[config.mk]
export PLATFORM = ihp-sg13g2
export DESIGN_NAME = if_fetch_unit_flat
export DESIGN_NICKNAME = d
export VERILOG_FILES = /design/src/rtl/if_fetch_unit_pkg.sv /design/src/rtl/if_fetch_unit_if.sv /design/src/rtl/if_fetch_unit_fetch_fifo.sv /design/src/rtl/if_fetch_unit.sv /design/src/flat_wrapper.sv
export SDC_FILE = /design/constraint.sdc
export NUM_CORES = 1
export LEC_CHECK = 0
export BUFFER_PORTS_ARGS = -buffer_cell sg13g2_buf_2
export CORE_ASPECT_RATIO = 1.25
export CORE_MARGIN = 35
export CORE_UTILIZATION = 30
export DETAILED_ROUTE_END_ITERATION = 16
export MAX_ROUTING_LAYER = Metal4
export PLACE_DENSITY = 0.45
export RECOVER_POWER = 25
export SYNTH_ARGS = -nofsm -noshare
export SYNTH_HDL_FRONTEND = slang
export SYNTH_HIERARCHICAL = 1
export SYNTH_SLANG_ARGS = --single-unit
[constraint.sdc]
create_clock -name clk_i -period 3.29 [get_ports clk_i]
set_input_delay 0.1645 -clock clk_i [delete_from_list [all_inputs] [get_ports clk_i]]
set_output_delay 0.1645 -clock clk_i [all_outputs]
set_load 0.03 [all_outputs]
[src/rtl/if_fetch_unit_pkg.sv]
// Shared definitions for the instruction fetch stage: NOP encoding, fetch
// sequencer state encoding, prefetch entry layout and PC helpers.
package if_fetch_unit_pkg;

  // All-zero word presented to IF/ID when no real instruction is available.
  localparam logic [31:0] INST_NOP = 32'h0000_0000;

  // Byte distance between consecutive instruction words.
  localparam logic [31:0] PC_STEP = 32'h0000_0004;

  // Fetch sequencer states (2-bit encoding shared with the decode side).
  typedef enum logic [1:0] {
    S_IDLE = 2'd0,
    S_REQ  = 2'd1,
    S_WAIT = 2'd2,
    S_DROP = 2'd3
  } fetch_state_t;

  // One prefetch entry: the PC the word was fetched from and the word itself.
  typedef struct packed {
    logic [31:0] pc;
    logic [31:0] inst;
  } fetch_entry_t;

  // Sequential PC; wraps modulo 2^32 by construction.
  function automatic logic [31:0] next_pc(input logic [31:0] pc);
    return pc + PC_STEP;
  endfunction

  // Saturating increment used by the observation counters.
  function automatic logic [31:0] sat_inc(input logic [31:0] value);
    return (value == 32'hFFFF_FFFF) ? value : value + 32'h0000_0001;
  endfunction

endpackage

[src/rtl/if_fetch_unit_if.sv]
// Instruction memory request/response channel used by the fetch stage.
// The fetch unit is the master (drives req/addr); memory is the slave.
interface if_fetch_unit_if;
  logic        req;
  logic [31:0] addr;
  logic        gnt;
  logic        rvalid;
  logic [31:0] rdata;

  modport master (
    output req,
    output addr,
    input  gnt,
    input  rvalid,
    input  rdata
  );

  modport slave (
    input  req,
    input  addr,
    output gnt,
    output rvalid,
    output rdata
  );
endinterface

[src/rtl/if_fetch_unit_fetch_fifo.sv]
// Prefetch FIFO for the fetch stage: DEPTH entries of {pc, inst}.
// Flush has priority over push and pop; pop on an empty FIFO is ignored.
module if_fetch_unit_fetch_fifo
  import if_fetch_unit_pkg::*;
#(
  parameter int DEPTH = 2
) (
  input  logic                     clk,
  input  logic                     rst,
  input  logic                     push,
  input  logic                     pop,
  input  logic                     flush,
  input  fetch_entry_t             wdata,
  output fetch_entry_t             rdata,
  output logic [$clog2(DEPTH):0]   count,
  output logic                     empty
);

  localparam int AW = $clog2(DEPTH);
  localparam int CW = AW + 1;
  localparam logic [CW-1:0] FULL_COUNT = CW'(DEPTH);
  localparam logic [CW-1:0] CNT_ONE    = CW'(1);
  localparam logic [AW-1:0] PTR_ONE    = AW'(1);

  fetch_entry_t  mem [DEPTH];
  logic [AW-1:0] rd_ptr;
  logic [AW-1:0] wr_ptr;
  logic          full;
  logic          do_push;
  logic          do_pop;

  // Qualify requests: no pop from empty, no push into full unless a pop frees a slot.
  always_comb begin
    empty   = (count == '0);
    full    = (count == FULL_COUNT);
    do_pop  = pop && !empty && !flush;
    do_push = push && !flush && (!full || do_pop);
  end

  // Head entry, all-zero when nothing is stored.
  always_comb begin
    if (empty) begin
      rdata = '0;
    end else begin
      rdata = mem[rd_ptr];
    end
  end

  // Entry storage; payload needs no reset because count gates visibility.
  always_ff @(posedge clk) begin
    if (do_push) begin
      mem[wr_ptr] <= wdata;
    end
  end

  // Pointers and occupancy; a flush empties the FIFO regardless of push/pop.
  always_ff @(posedge clk or posedge rst) begin
    if (rst) begin
      rd_ptr <= '0;
      wr_ptr <= '0;
      count  <= '0;
    end else if (flush) begin
      rd_ptr <= '0;
      wr_ptr <= '0;
      count  <= '0;
    end else begin
      if (do_push) begin
        wr_ptr <= wr_ptr + PTR_ONE;
      end
      if (do_pop) begin
        rd_ptr <= rd_ptr + PTR_ONE;
      end
      case ({do_push, do_pop})
        2'b10:   count <= count + CNT_ONE;
        2'b01:   count <= count - CNT_ONE;
        default: count <= count;
      endcase
    end
  end

endmodule

[src/rtl/if_fetch_unit.sv]
// Instruction fetch stage feeding the IF/ID register.
// Owns the fetch PC, keeps at most one request outstanding to a
// variable-latency instruction memory, buffers returned words in a small
// prefetch FIFO and presents {pc, inst} (or an all-zero bubble) to IF/ID.
// Optional build macro: FETCH_PERF_CNT_EN adds saturating bubble/drop counters.
module if_fetch_unit
  import if_fetch_unit_pkg::*;
#(
  parameter logic [31:0] RESET_PC   = 32'h0000_0000,
  parameter int          FIFO_DEPTH = 2
) (
  input  logic                clk_i,
  input  logic                rst_i,
  input  logic                hazard_i,
  input  logic                branch_i,
  input  logic [31:0]         branch_target_i,
  if_fetch_unit_if.master     imem,
  output logic [31:0]         pc_o,
  output logic [31:0]         inst_o,
  output logic                valid_o
`ifdef FETCH_PERF_CNT_EN
  ,
  output logic [31:0]         perf_bubble_o,
  output logic [31:0]         perf_drop_o
`endif
);

  localparam int CW = $clog2(FIFO_DEPTH) + 1;
  localparam logic [CW-1:0] DEPTH_C = CW'(FIFO_DEPTH);
  localparam logic [CW-1:0] CNT_ONE = CW'(1);

  fetch_state_t  state;
  logic [31:0]   fetch_pc;
  logic [31:0]   req_pc;
  logic [31:0]   addr;
  logic          req;

  fetch_entry_t  head;
  fetch_entry_t  push_entry;
  logic [CW-1:0] count;
  logic          empty;
  logic          push;
  logic          pop;
  logic [CW-1:0] post_count;
  logic          room_after_push;

  assign imem.req  = req;
  assign imem.addr = addr;

  // Present the FIFO head to IF/ID, or a zero bubble when nothing is buffered.
  always_comb begin
    valid_o = !empty;
    if (empty) begin
      pc_o   = 32'h0000_0000;
      inst_o = INST_NOP;
    end else begin
      pc_o   = head.pc;
      inst_o = head.inst;
    end
  end

  // FIFO control: consume when IF/ID takes the head, fill from a kept response.
  always_comb begin
    pop             = !empty && !hazard_i && !branch_i;
    push            = (state == S_WAIT) && imem.rvalid && !branch_i;
    push_entry.pc   = req_pc;
    push_entry.inst = imem.rdata;
    if (pop) begin
      post_count = count;
    end else begin
      post_count = count + CNT_ONE;
    end
    room_after_push = (post_count < DEPTH_C);
  end

  if_fetch_unit_fetch_fifo #(
    .DEPTH (FIFO_DEPTH)
  ) u_fifo (
    .clk   (clk_i),
    .rst   (rst_i),
    .push  (push),
    .pop   (pop),
    .flush (branch_i),
    .wdata (push_entry),
    .rdata (head),
    .count (count),
    .empty (empty)
  );

  // Fetch sequencer: PC, request address/valid and the outstanding transaction.
  always_ff @(posedge clk_i or posedge rst_i) begin
    if (rst_i) begin
      state    <= S_IDLE;
      fetch_pc <= RESET_PC;
      req_pc   <= RESET_PC;
      addr     <= RESET_PC;
      req      <= 1'b0;
    end else begin
      // A redirect always retargets the fetch PC; the REQ grant case below
      // overrides this only when no branch is present.
      if (branch_i) begin
        fetch_pc <= branch_target_i;
      end
      case (state)
        S_IDLE: begin
          if (branch_i) begin
            state <= S_REQ;
            req   <= 1'b1;
            addr  <= branch_target_i;
          end else if (count < DEPTH_C) begin
            state <= S_REQ;
            req   <= 1'b1;
            addr  <= fetch_pc;
          end else begin
            state <= S_IDLE;
            req   <= 1'b0;
          end
        end
        S_REQ: begin
          if (imem.gnt && !branch_i) begin
            state    <= S_WAIT;
            req      <= 1'b0;
            req_pc   <= addr;
            fetch_pc <= next_pc(addr);
          end else if (imem.gnt) begin
            // Granted but already stale: its response must be swallowed.
            state <= S_DROP;
            req   <= 1'b0;
          end else if (branch_i) begin
            // Not yet granted, so the request can simply be retargeted.
            state <= S_REQ;
            req   <= 1'b1;
            addr  <= branch_target_i;
          end else begin
            state <= S_REQ;
            req   <= 1'b1;
          end
        end
        S_WAIT: begin
          if (imem.rvalid && !branch_i) begin
            if (room_after_push) begin
              state <= S_REQ;
              req   <= 1'b1;
              addr  <= fetch_pc;
            end else begin
              state <= S_IDLE;
              req   <= 1'b0;
            end
          end else if (imem.rvalid) begin
            state <= S_IDLE;
            req   <= 1'b0;
          end else if (branch_i) begin
            state <= S_DROP;
            req   <= 1'b0;
          end else begin
            state <= S_WAIT;
            req   <= 1'b0;
          end
        end
        S_DROP: begin
          if (imem.rvalid) begin
            state <= S_IDLE;
          end else begin
            state <= S_DROP;
          end
          req <= 1'b0;
        end
        default: begin
          state <= S_IDLE;
          req   <= 1'b0;
        end
      endcase
    end
  end

`ifdef FETCH_PERF_CNT_EN
  logic        discard;
  logic [31:0] bubble_cnt;
  logic [31:0] drop_cnt;

  // A response is thrown away when it belongs to a squashed fetch.
  always_comb begin
    discard = imem.rvalid &&
              ((state == S_DROP) || ((state == S_WAIT) && branch_i));
  end

  // Saturating observation counters for bubbles and discarded responses.
  always_ff @(posedge clk_i or posedge rst_i) begin
    if (rst_i) begin
      bubble_cnt <= 32'h0000_0000;
      drop_cnt   <= 32'h0000_0000;
    end else begin
      if (!valid_o && !hazard_i) begin
        bubble_cnt <= sat_inc(bubble_cnt);
      end
      if (discard) begin
        drop_cnt <= sat_inc(drop_cnt);
      end
    end
  end

  assign perf_bubble_o = bubble_cnt;
  assign perf_drop_o   = drop_cnt;
`endif

endmodule
[src/flat_wrapper.sv]
// flat-port wrapper written by rule: the top's interface ports become plain ports
module if_fetch_unit_flat import if_fetch_unit_pkg::*;
#(
  parameter logic [31:0] RESET_PC   = 32'h0000_0000,
  parameter int          FIFO_DEPTH = 2
)
  (clk_i, rst_i, hazard_i, branch_i, branch_target_i, pc_o, inst_o, valid_o, imem_req, imem_addr, imem_gnt, imem_rvalid, imem_rdata);
  if_fetch_unit_if imem_i ();
  input  logic clk_i;
  input  logic rst_i;
  input  logic hazard_i;
  input  logic branch_i;
  input  logic [31:0] branch_target_i;
  output logic [31:0] pc_o;
  output logic [31:0] inst_o;
  output logic valid_o;
  output wire logic [$bits(imem_i.req)-1:0] imem_req;
  output wire logic [$bits(imem_i.addr)-1:0] imem_addr;
  input wire logic [$bits(imem_i.gnt)-1:0] imem_gnt;
  input wire logic [$bits(imem_i.rvalid)-1:0] imem_rvalid;
  input wire logic [$bits(imem_i.rdata)-1:0] imem_rdata;
  assign imem_req = imem_i.req;
  assign imem_addr = imem_i.addr;
  assign imem_i.gnt = imem_gnt;
  assign imem_i.rvalid = imem_rvalid;
  assign imem_i.rdata = imem_rdata;
  if_fetch_unit #(.RESET_PC(RESET_PC), .FIFO_DEPTH(FIFO_DEPTH)) u_core (.clk_i(clk_i), .rst_i(rst_i), .hazard_i(hazard_i), .branch_i(branch_i), .branch_target_i(branch_target_i), .imem(imem_i), .pc_o(pc_o), .inst_o(inst_o), .valid_o(valid_o));
endmodule
======== Word-level counts from Yosys, hierarchy flattened ========
Memory sizes are Yosys's and may differ from the RTL's.
Cells that the tools add are included.
cells by class
  $add $sub $neg .......................... 5
  multiply operators ...................... 0
  divide/modulo/power cells ............... 0
  magnitude comparators ................... 2
  equality and inequality tests ........... 12
  shifts and indexed selects .............. 0
  multiplexer cells ....................... 39
  bitwise gates (word level) .............. 0
  reduce and logical (&&, ||, !) cells .... 23
operators by type and width
  cell                   count
  $mux 32                12
  $pmux 32 s3            1
  $add 32x3->32 const B  1
  $mux 2                 8
  $mux 1                 15
  $logic_and 1x1->1      10
  $eq 2x2->1 const B     4
  $ne 2x2->1 const B     4
  $pmux 2 s4             1
  $reduce_and 7->1       1
  $reduce_bool 3->1      2
  $eq 2x1->1 const B     2
  $logic_not 1->1        4
  $logic_not 2->1        2
  $lt 2x2->1 const B     2
  $pmux 1 s4             1
  $pmux 2 s2             1
  $reduce_bool 2->1      2
  $ne 3x2->1 const B     1
  $add 1x1->1 const B    2
  $add 2x1->2 const B    1
  $ne 2x1->1 const B     1
  $reduce_and 2->1       1
  $sub 2x1->2 const B    1
  $logic_or 1x1->1       1
storage, ports and cells
  register bits after elaboration ......... 103
  latch bits .............................. 0
  memory bits (writable) .................. 128
  bits in read-only memories .............. 0
  input port bits ......................... 70
  output and inout port bits .............. 98
  word-level logic and storage cells ...... 90
  memories ................................ 1
memory list
  name               depth  width  read ports  clocked after memory_dff  write ports  line                            text
  u_core.u_fifo.mem  2      64     1           0                         1            if_fetch_unit_fetch_fifo.sv:25  fetch_entry_t mem [DEPTH];

======== Depth between registers and ports, before layout ========
Gate-level depths: netlist of run 1.
  word-level depth ........................ 11
  depth in mapped cells ................... 12
  mapped depth without buffers ............ 6

======== Cells and area by module ========
Netlist of run 1, hierarchy kept.
by module, submodules not included
  module                    times used  cells each  area each (um^2)
  if_fetch_unit_fetch_fifo  1           517         11318.2
  if_fetch_unit             1           513         9915.1

======== Worst setup path before layout of run 1 ========
OpenSTA, ideal clock, no wires.
  kind .................................... register -> register
  start ................................... register u_core.u_fifo.count[1]
  end ..................................... register u_core.addr[3] (netlist: u_core/imem.addr[3])
  library setup time ...................... 0.123 ns
  data arrival time ....................... 1.515 ns
  slack ................................... 1.652 ns
  stages on the path, launching flop included .. 12
  path buffers ............................ 5
  clock period less this slack ............ 1.638 ns
  cell sequence ........................... dfrbpq_1 -> buf_4 -> nor2_1 -> buf_1 -> buf_1 -> nor3_1 -> nor3_1 -> nand3b_1 -> o21ai_1 -> buf_4 -> buf_8 -> mux2_2
on the way
  longest elaborated chain between the ends .. 8
  elaborated cells between the ends (all ways) .. 11
  those cells by class .................... 1 x add/sub; 2 x order compare; 2 x eq/ne; 1 x mux; 5 x reduce/logical
ends and longest elaborated chain
  what                               line                            text
  start, declared                    if_fetch_unit_fetch_fifo.sv:15  output logic [$clog2(DEPTH):0] count,
  start signal, assigned             if_fetch_unit_fetch_fifo.sv:74  2'b10: count <= count + CNT_ONE;
  start signal, assigned             if_fetch_unit_fetch_fifo.sv:75  2'b01: count <= count - CNT_ONE;
  start signal, assigned             if_fetch_unit_fetch_fifo.sv:76  default: count <= count;
  $logic_not 2->1                    if_fetch_unit_fetch_fifo.sv:34  empty = (count == '0);
  named net u_core.empty             if_fetch_unit.sv:41             logic empty;
  $logic_not 1->1                    if_fetch_unit.sv:64             pop = !empty && !hazard_i && !branch_i;
  $logic_and 1x1->1 (2 in a row)     if_fetch_unit.sv:64
  named net u_core.pop               if_fetch_unit.sv:43             logic pop;
  $mux 2                             if_fetch_unit.sv:68             if (pop) begin
  $lt 2x2->1                         if_fetch_unit.sv:73             room_after_push = (post_count < DEPTH_C);
  $ne 2x1->1 (no source line)        -
  $reduce_and 7->1 (no source line)  -
  end signal, assigned               if_fetch_unit.sv:109            addr <= branch_target_i;
  end signal, assigned               if_fetch_unit.sv:113            addr <= fetch_pc;
  end signal, assigned               if_fetch_unit.sv:133            addr <= branch_target_i;
  end, declared                      if_fetch_unit.sv:35             logic [31:0] addr;
The timed path passes the listed nets, and every way through them passes these cells.
A chain may end at the register's enable or synchronous reset.

======== Final worst setup path of run 1 ========
  start ................................... register u_core.u_fifo.count[0]
  end ..................................... output port inst_o[21]
on the way
  longest elaborated chain between the ends .. 2
ends and longest elaborated chain
  what                    line                            text
  $logic_not 2->1         if_fetch_unit_fetch_fifo.sv:34
  named net u_core.empty  if_fetch_unit.sv:41
  $mux 32                 if_fetch_unit.sv:53             if (empty) begin
  end, declared           flat_wrapper.sv:15              output logic [31:0] inst_o;
The timed path passes the listed nets, and every way through them passes these cells.

==> results of run 1 <==
## path summary, 6_finish.rpt
check | from | to | slack, ns | cells past startpoint
setup / recovery | u_core/u_fifo/count[0]$_DFFE_PP0P_ | inst_o[21] | 1.03 | 11
hold / removal | imem_rvalid | u_core/state[1]$_DFF_PP0_ | 0.06 | 2
setup reg to reg | u_core/u_fifo/count[0]$_DFFE_PP0P_ | u_core/u_fifo/mem[1][20]$_DFFE_PP_ | 1.37 | 8
hold reg to reg | u_core/u_fifo/wr_ptr$_DFFE_PP0P_ | u_core/u_fifo/wr_ptr$_DFFE_PP0P_ | 0.31 | 2
max in group asynchronous | rst_i | u_core/fetch_pc[23]$_DFF_PP0_ | 2.16 | 6
min in group asynchronous | rst_i | u_core/u_fifo/count[0]$_DFFE_PP0P_ | 0.24 | 2
## per-layer routing
layer,GRT usage,vias up
Metal5,-,-
Metal4,0,0
Metal3,0.09762,29
Metal2,0.09781,3452
Metal1,-,4303
## sequential cells by signal, indices dropped and copies added, names as in the netlist
signal,count
u_core/fetch_pc,32
u_core/imem.addr,32
u_core/imem.req,1
u_core/req_pc,32
u_core/state,2
u_core/u_fifo/count,2
u_core/u_fifo/mem,128
u_core/u_fifo/rd_ptr,1
u_core/u_fifo/wr_ptr,1
## cell usage after synthesis
cell type  count  area, um2
mux2_1       234       4246
dfrbpq_1     231      11320
nand2_1       90      653.2
nor2b_1       80      725.8
a21oi_1       78      707.6
nand2b_1      70      635.0
buf_1         42      304.8
o21ai_1       38      344.7
xor2_1        23      333.8
buf_8         20      471.7
nor2_1        17      123.4
nand3_1       16      145.2
a22oi_1       15      162.7
inv_1         12      65.32
buf_4         11      159.7
nand4_1       10      108.9
buf_16         6      272.2
buf_2          6      54.43
xnor2_1        6      87.09
nor3_1         5      45.36
and2_1         3      27.22
nor4_2         3      65.32
a21oi_2        2      29.03
and3_1         2      25.40
mux2_2         2      39.92
nand3b_1       2      25.40
a21o_1         1      12.70
inv_2          1      7.258
nor2_2         1      10.89
nor4_1         1      10.89
or2_1          1      9.072
tiehi          1      7.258
## cell usage in the layout, fill, tap and decap left out, drive strengths merged
cell type  count
a22oi         15
and2           3
nor2          18
buf          323
nand2         90
nand4         10
mux2         236
nand2b        70
a21oi         80
dfrbpq       231
or2            1
nor4           4
nand3b         2
xor2          23
nand3         16
a21o           1
tiehi        128
inv           14
nor3           5
nor2b         80
o21ai         38
and3           2
xnor2          6
## stage by stage
stage                     worst slack, ns  instances  power [W]    util
after floorplan                     1.213       1157   0.007032       -
after global placement              1.207       1354   0.007489  0.3361
after detailed placement            1.165       1354   0.007494  0.3361
after CTS                          0.9566       1396    0.01023  0.3631
after global routing               0.7506       1396    0.01054  0.3622
final                               1.030       1396    0.01007  0.3622
## logic make-up (layout without fill, tap and decap cells)
logic type      after synthesis  count (layout)
simple gates                301             301
mux                         236             236
compound gates              134             134
flops                       231             231
other cells                   1             128
xor+xnor                     29              29
buf+inv                      98             337
## power groups by stage
stage	sequential, W	clock (W)	combinational (W)
2_1_floorplan	0.00557	0	0.00147
3_3_place_gp	0.00564	0	0.00185
3_5_place_dp	0.00564	0	0.00185
4_1_cts	0.00561	0.00276	0.00186
5_1_grt	0.00570	0.00286	0.00198
6_report	0.00557	0.00270	0.00180
## critical path, cell delays in order (launching register included)
cell and delay, ns:
dfrbpq_1 0.24, nor2_1 0.10, buf_1 0.18, buf_1 0.18
buf_1 0.19, buf_1 0.16, buf_1 0.17, buf_1 0.18
buf_1 0.18, a21oi_1 0.06, nor2b_1 0.08, buf_2 0.12
## final cells by class
type | instances | area [um2]
multi-input cells | 700 | 8575
repair buffers | 282 | 2293
clock buffers | 41 | 1860
clock inverters | 1 | 5.443
flip-flops and latches | 231 | 11320
tie cells | 128 | 929.0
fillers | 4382 | 44100
inverters | 13 | 72.58
==> impl_results.md, run 1 <==
- Status: complete, no violations
- DP Area: 0.02324 mm2
- Area Overhead vs Synth: 17.98%
- Maximum vdd ir drop: 4.736 mV
- Hold Violations, Final: 0
- Setup crit end kind: output pin
- Post-cts resize count: 0
- Pleak: 2893 nW
- Flops & latches, synth: 231
- Max-Slew Margin vs Limit: 0.7702
- Skew-Pair Late Insertion Delay: 0.26 ns
- Period utilisation layout: 0.6870
- Max Freq: 442.4 MHz
- Net Sw Power: 0.002215 W
- Simple-gate share of the synthesized area: 0.1230
- Yosys cell types: 32
- First-pass GRT wire length: 63.29 mm
- Final setup viols: 0
- Syn Inst Count: 1,030
- Crit-path max FO: 8
- Sequential share of the synthesized area: 0.5330
- Clock sinks: 231
- Main combinational cell family by area after synthesis: multiplexers
- Synth warn: 5
- Fin nets: 1,464
- Clock share of power: 0.268
- CTS buffer count: 38
- HPWL after DPL: 33.71 mm
- Clk slew on worst S/H paths: 0.02 ns
- Post-CTS Setup Inserts: 0
- Switching Fraction: 0.2200
- Compound-Gate Fraction of Synth Area: 0.05919
- Final setup TNS: 0 ns
- 1st-iter DRT viols: 231
- Rows: 77
- Max-fanout violation count: 0
- Via count: 7,784
- Global Route Usage Sum: 0.06740
- Initial core utilization: 0.3070
- Mux contribution to synthesized area: 0.2018
- Synth Area per Inst: 20.62 um2
- Metal4 wire len: 194 um
- Top Metal Used: Metal4
- Synthesized cell area: 0.02123 mm2
- Via-to-Cell Ratio: 5.576
- DRC Markers: 0
- Critical setup path kind: register to output pin
- Routed WL: 42.78 mm
- Combinational fraction of design power: 0.179
- H-Tree Depth: 3
- Metal3 Routed Length: 23.45 mm
- Die Y: 367.4 um
- # diodes: 0
- Int Power: 0.007849 W
- WL Metal2: 19.14 mm
- Fin area: 0.02505 mm2
- WL per Instance: 30.64 um
- CORE AREA: 0.06916 mm2
- DIE AREA: 0.1132 mm2
- PD cells: 401.9 mW/mm2
- CTS tree: built
- Flop pwr share: 0.553
- Share of post-route cells with drive strength above 1: 0.1332
- CTS Root Cell: buf_16
- I/O Pins: 168
- Slew Limit Fails: 0
- Antenna violations before repair: 0
- Required time worst endpoint: 3.13 ns
- Worst slew pin tran: 0.5761 ns
- RSZ-0062 raised after global routing: false
- Clk_skew: 0.005303 ns
- # hold bufs at CTS: 0
- Tmin final: 2.260 ns
- Detail Route Antenna Nets: 0
- # Taps: 0
- Vias in the first global route: 8,745
- Longest Clk Path Bufs: 3
- Startpoint types: register
- XOR/XNOR Fraction of Synth Area: 0.01982
- # port buffers: 167
- Max-Cap Viols: 0
- Min-delay worst type: input port to register
- Worst hold margin: 0.05592 ns
- GP Congestion: 0.6588
- Router iterations before antenna repair: 4
- Worst EP arrival: 2.10 ns
- Total grt overflow: 0
- Largest net degree at the start of global routing: 9
- Die Wd: 308.0 um
Power figures use the tool's default switching activity.
==> inputs of run 2 (changes only) <==
clock period = 2.3 ns   (was 3.29 ns; I/O delays follow)
==> impl_results.md, run 2 (synthesis results as in run 1) <==
- Status: complete, no violations
- Placed cells: 1,363
- R2R setup slack: 0.46 ns
- Grt Metal4 use: 0
- Min-delay worst type: input port to register
- GR Util Metal2: 0.09619
- Longest Clk Path Bufs: 3
- CP Buf/Inv Count: 7
- CORE AREA: 0.06916 mm2
- Worst slew pin tran: 0.5157 ns
- Area Overhead vs Synth: 19.04%
- Total grt overflow: 0
- First-pass GRT wire length: 62.98 mm
- Router iterations before antenna repair: 4
- Via-to-Cell Ratio: 5.528
- Final setup TNS: 0 ns
- Detail Route Antenna Nets: 0
- Slowest stage cell, crit path: dfrbpq_1
- Vias in the first global route: 8,787
- Max-Cap Viols: 0
- Critical Path Start: u_core/u_fifo/count[0]$_DFFE_PP0P_
- Crit-path max FO: 8
- R2R Path End: u_core/imem.addr[3]$_DFFE_PP0P_
- Skew-Pair Late Insertion Delay: 0.26 ns
- Most used routing layer: Metal3
- Antenna violations before repair: 0
- Setup crit end kind: output pin
- CTS Root Cell: buf_16
- Clk_skew: 0.005595 ns
- Pleak: 2883 nW
- Register area: 0.01132 mm2
- GP Congestion: 0.6565
- Die Y: 367.4 um
- Tot Pwr: 0.01442 W
- FILL cells: 4,370
- Worst EP arrival: 1.89 ns
- # Taps: 0
- Initial core utilization: 0.3070
- Critical setup path kind: register to output pin
- Hold Violations, Final: 0
- DIE AREA: 0.1132 mm2
- Final core utilization: 0.3655
- Fin nets: 1,479
- Top delay family on crit path: buffers and inverters
- Die Wd: 308.0 um
- Fin worst setup slack: 0.2925 ns
- Worst path depth: 10
- CTS tree: built
- DRC Markers: 0
- Multi-input logic area: 0.008575 mm2
- Final Non-Filler Cells: 1,411
- Final setup viols: 0
- # diodes: 0
- Required time worst endpoint: 2.18 ns
- Via count: 7,800
- Max-fanout violation count: 0
- Worst path max stage delay: 0.24 ns
- # port buffers: 167
- Clock sinks: 231
- Cell mode on critical path: buf_1
- HPWL after DPL: 34.01 mm
- Clk slew on worst S/H paths: 0.02 ns
- Most common cell after layout, fill and taps aside: mux2_1
- Register with the most flip-flops: u_core/u_fifo/mem
- RSZ-0062 raised after global routing: false
- Slew Limit Fails: 0
- Maximum vdd ir drop: 6.304 mV
- Routed WL: 42.77 mm
- Hold Path Stages: 2
- Global Route Usage Sum: 0.06692
- Period utilisation layout: 0.8728
- Max FFs per register: 128
- Global routing usage on Metal3: 0.09768
- Startpoint types: register
- Worst r2r src: u_core/u_fifo/count[0]$_DFFE_PP0P_
- I/O Pins: 168
- Max-Slew Margin vs Limit: 0.7943
- Share of post-route cells with drive strength above 1: 0.1495
- WL per Instance: 30.31 um
- Rows: 77
- Tmin final: 2.007 ns
- Most frequent cells in the layout: mux2_1 (234), dfrbpq_1 (231), buf_2 (158)
- Largest net degree at the start of global routing: 9
- Worst r2r path cells: 7
- 1st-iter DRT viols: 196
- Max Freq: 498.1 MHz
- CTS buffer count: 38
- CP cell instances: nor2_1 > buf_1 > buf_1 > buf_1 > buf_1 > buf_1 > buf_1 > a21oi_1 > nor2b_1 > buf_2
- H-Tree Depth: 3
- DP Worst Slack: 0.3984 ns
- Worst Setup EP: inst_o[20]
- PD cells: 570.7 mW/mm2
-- run 2: changes by cell type in the layout (fill, tap and decap cells not counted), sizes merged --
cell,previous run,this run
buf,323,332
dlygate4sd3,0,6
-- run 2: power breakdown --
| part | internal (W) | switching, W |
|---|---|---|
| sequential | 0.00724 | 0.000712 |
| combinational | 0.00144 | 0.00118 |
| clock | 0.00259 | 0.00126 |
-- run 2: metrics by stage --
step	cell area (um2)	hold WS (ns)
3_5_place_dp	23350	0.2795
2_1_floorplan	22160	0.1709
3_3_place_gp	23350	0.2816
4_1_cts	25310	0.001484
6_report	25280	0.04054
5_1_grt	25280	0.0002356
-- run 2: layout make-up --
class                   count  area share
clock buffers              41     0.07358
clock inverters             1   0.0002153
inverters                  13    0.002871
multi-input cells         700      0.3392
flip-flops and latches    231      0.4477
tie cells                 128     0.03675
repair buffers            297     0.09963
-- run 2: worst min-delay path by stage --
| stage | start | to |
|---|---|---|
| floorplan | branch_i | u_core/u_fifo/count[0]$_DFFE_PP0P_ |
| finish | branch_i | u_core/u_fifo/count[0]$_DFFE_PP0P_ |
| detailed placement | imem_rvalid | u_core/state[1]$_DFF_PP0_ |
| global placement | imem_rvalid | u_core/state[1]$_DFF_PP0_ |
| CTS | branch_target_i[2] | u_core/fetch_pc[2]$_DFF_PP0_ |
| global route | imem_rdata[6] | u_core/u_fifo/mem[0][6]$_DFFE_PP_ |
-- run 2: routing by layer --
layer   wire length [um]  up-vias
Metal5                 0        -
Metal4                55        0
Metal3             23330       24
Metal2             19390     3448
Metal1                 -     4328
-- run 2: repair_timing --
action,in CTS,in global routing
setup buffers,0,0
gates resized for setup,0,0
endpoints found under the hold margin,6,0
hold buffers,6,0
==> inputs of run 3 (changes only) <==
BUFFER_PORTS_ARGS = -buffer_cell sg13g2_buf_1   (was -buffer_cell sg13g2_buf_2)
==> impl_results.md, run 3 (synthesis results as in run 1) <==
- Fin nets: 1,479
- # diodes: 0
- Via-to-Cell Ratio: 5.502
- Antenna violations before repair: 0
- Critical setup path kind: register to output pin
- DP Worst Slack: 0.3632 ns
- Most frequent cells in the layout: buf_1 (275), mux2_1 (234), dfrbpq_1 (231)
- Slew Limit Fails: 0
- H-Tree Depth: 3
- WL per Instance: 30.05 um
- Final setup TNS: 0 ns
- Largest net degree at the start of global routing: 9
- Longest Clk Path Bufs: 3
- CTS tree: built
- GP Congestion: 0.6638
- Maximum vdd ir drop: 11.76 mV
- Fin worst setup slack: 0.3270 ns
- Crit-path max FO: 8
- Area Overhead vs Synth: 17.84%
- Period utilisation layout: 0.8578
- Final Non-Filler Cells: 1,411
- Hold Violations, Final: 0
- GR Util Metal2: 0.09971
- CORE AREA: 0.06916 mm2
- Hold Path Stages: 2
- Via count: 7,764
- Final setup viols: 0
- HPWL after DPL: 33.88 mm
- Share of post-route cells with drive strength above 1: 0.04678
- CP cell instances: nor2_1 > buf_2 > buf_1 > buf_1 > buf_1 > buf_1 > buf_1 > nor2b_1 > buf_1
- Routed WL: 42.40 mm
- Setup crit end kind: output pin
- Max-Cap Viols: 0
- Most used routing layer: Metal2
- Vias in the first global route: 8,789
- Global Route Usage Sum: 0.06705
- Total grt overflow: 0
- Max FFs per register: 128
- Most common cell after layout, fill and taps aside: buf_1
- Register with the most flip-flops: u_core/u_fifo/mem
- First-pass GRT wire length: 63.24 mm
- Rows: 77
- Detail Route Antenna Nets: 0
- Worst r2r path cells: 8
- # Taps: 0
- Global routing usage on Metal3: 0.09516
- Startpoint types: register
- Max-fanout violation count: 0
- Worst EP arrival: 1.86 ns
- Pleak: 2887 nW
- PD cells: 574.4 mW/mm2
- Slowest stage cell, crit path: dfrbpq_1
- FILL cells: 4,383
- DIE AREA: 0.1132 mm2
- I/O Pins: 168
- Status: complete, no violations
- Initial core utilization: 0.3070
- Post-CTS Setup Inserts: 0
- 1st-iter DRT viols: 182
- CTS Root Cell: buf_16
- Grt Metal4 use: 0
- Worst slew pin tran: 0.4589 ns
- Required time worst endpoint: 2.18 ns
- Clk_skew: 0.003862 ns
- DRC Markers: 0
- Die Y: 367.4 um
- # port buffers: 167
- Max Freq: 506.8 MHz
- Skew-Pair Late Insertion Delay: 0.26 ns
- Die Wd: 308.0 um
- Cell mode on critical path: buf_1
- Clk slew on worst S/H paths: 0.02 ns
- RSZ-0062 raised after global routing: false
- Router iterations before antenna repair: 4
- Clock sinks: 231
- Placed cells: 1,363
- Tmin final: 1.973 ns
- CTS buffer count: 38
- Max-Slew Margin vs Limit: 0.8170
- Worst path max stage delay: 0.23 ns
- Min-delay worst type: input port to register
-- run 3: area by class of cell --
type	count	area (um2)	share of cell area
tie cells	128	929.0	0.03713
repair buffers	297	2264	0.09049
multi-input cells	700	8575	0.3427
flip-flops and latches	231	11320	0.4523
inverters	13	72.58	0.002900
clock inverters	1	5.443	0.0002175
clock buffers	41	1860	0.07432
-- run 3: per-layer routing --
metal   wire length [um]  vias to the layer above
Metal5                 0                        -
Metal4               107                        0
Metal3             22760                       11
Metal2             19540                     3425
Metal1                 -                     4328
-- run 3: path summary, 6_finish.rpt --
path	start	to	slack (ns)
worst max-delay path	u_core/u_fifo/count[0]$_DFFE_PP0P_	inst_o[6]	0.33
worst min-delay path	imem_rdata[25]	u_core/u_fifo/mem[1][25]$_DFFE_PP_	0.06
worst max register to register	u_core/u_fifo/count[0]$_DFFE_PP0P_	u_core/u_fifo/mem[1][4]$_DFFE_PP_	0.41
worst min register to register	u_core/u_fifo/wr_ptr$_DFFE_PP0P_	u_core/u_fifo/wr_ptr$_DFFE_PP0P_	0.31
max in group asynchronous	rst_i	u_core/fetch_pc[22]$_DFF_PP0_	1.51
min in group asynchronous	rst_i	u_core/u_fifo/count[0]$_DFFE_PP0P_	0.18
-- run 3: stage by stage --
step	hold WS (ns)	utilization	total power [W]	instance area, um2
after floorplan	0.1709	-	0.01006	22160
after global placement	0.2921	0.3334	0.01065	23060
after detailed placement	0.2956	0.3334	0.01066	23060
after CTS	0.003517	0.3618	0.01457	25020
after global routing	0.003272	0.3618	0.01506	25020
final	0.05802	0.3618	0.01437	25020
-- run 3: timing repair --
action | 4_1_cts | 5_1_grt
endpoints found under the hold margin | 6 | 0
endpoints found under the setup margin | 0 | 6
resized for setup | 0 | 1
hold buffers | 6 | 0
-- run 3: where the power goes --
group | internal, W | switching [W]
sequential | 0.00724 | 0.000709
combinational | 0.00140 | 0.00119
clock | 0.00259 | 0.00124
total | 0.0112 | 0.00313
-- run 3: critical path, delay by kind of cell, from the launching register on --
kind / cells / cell delay, ns
flops: 1 / 0.23
simple gates: 2 / 0.15
buf+inv: 7 / 1.23
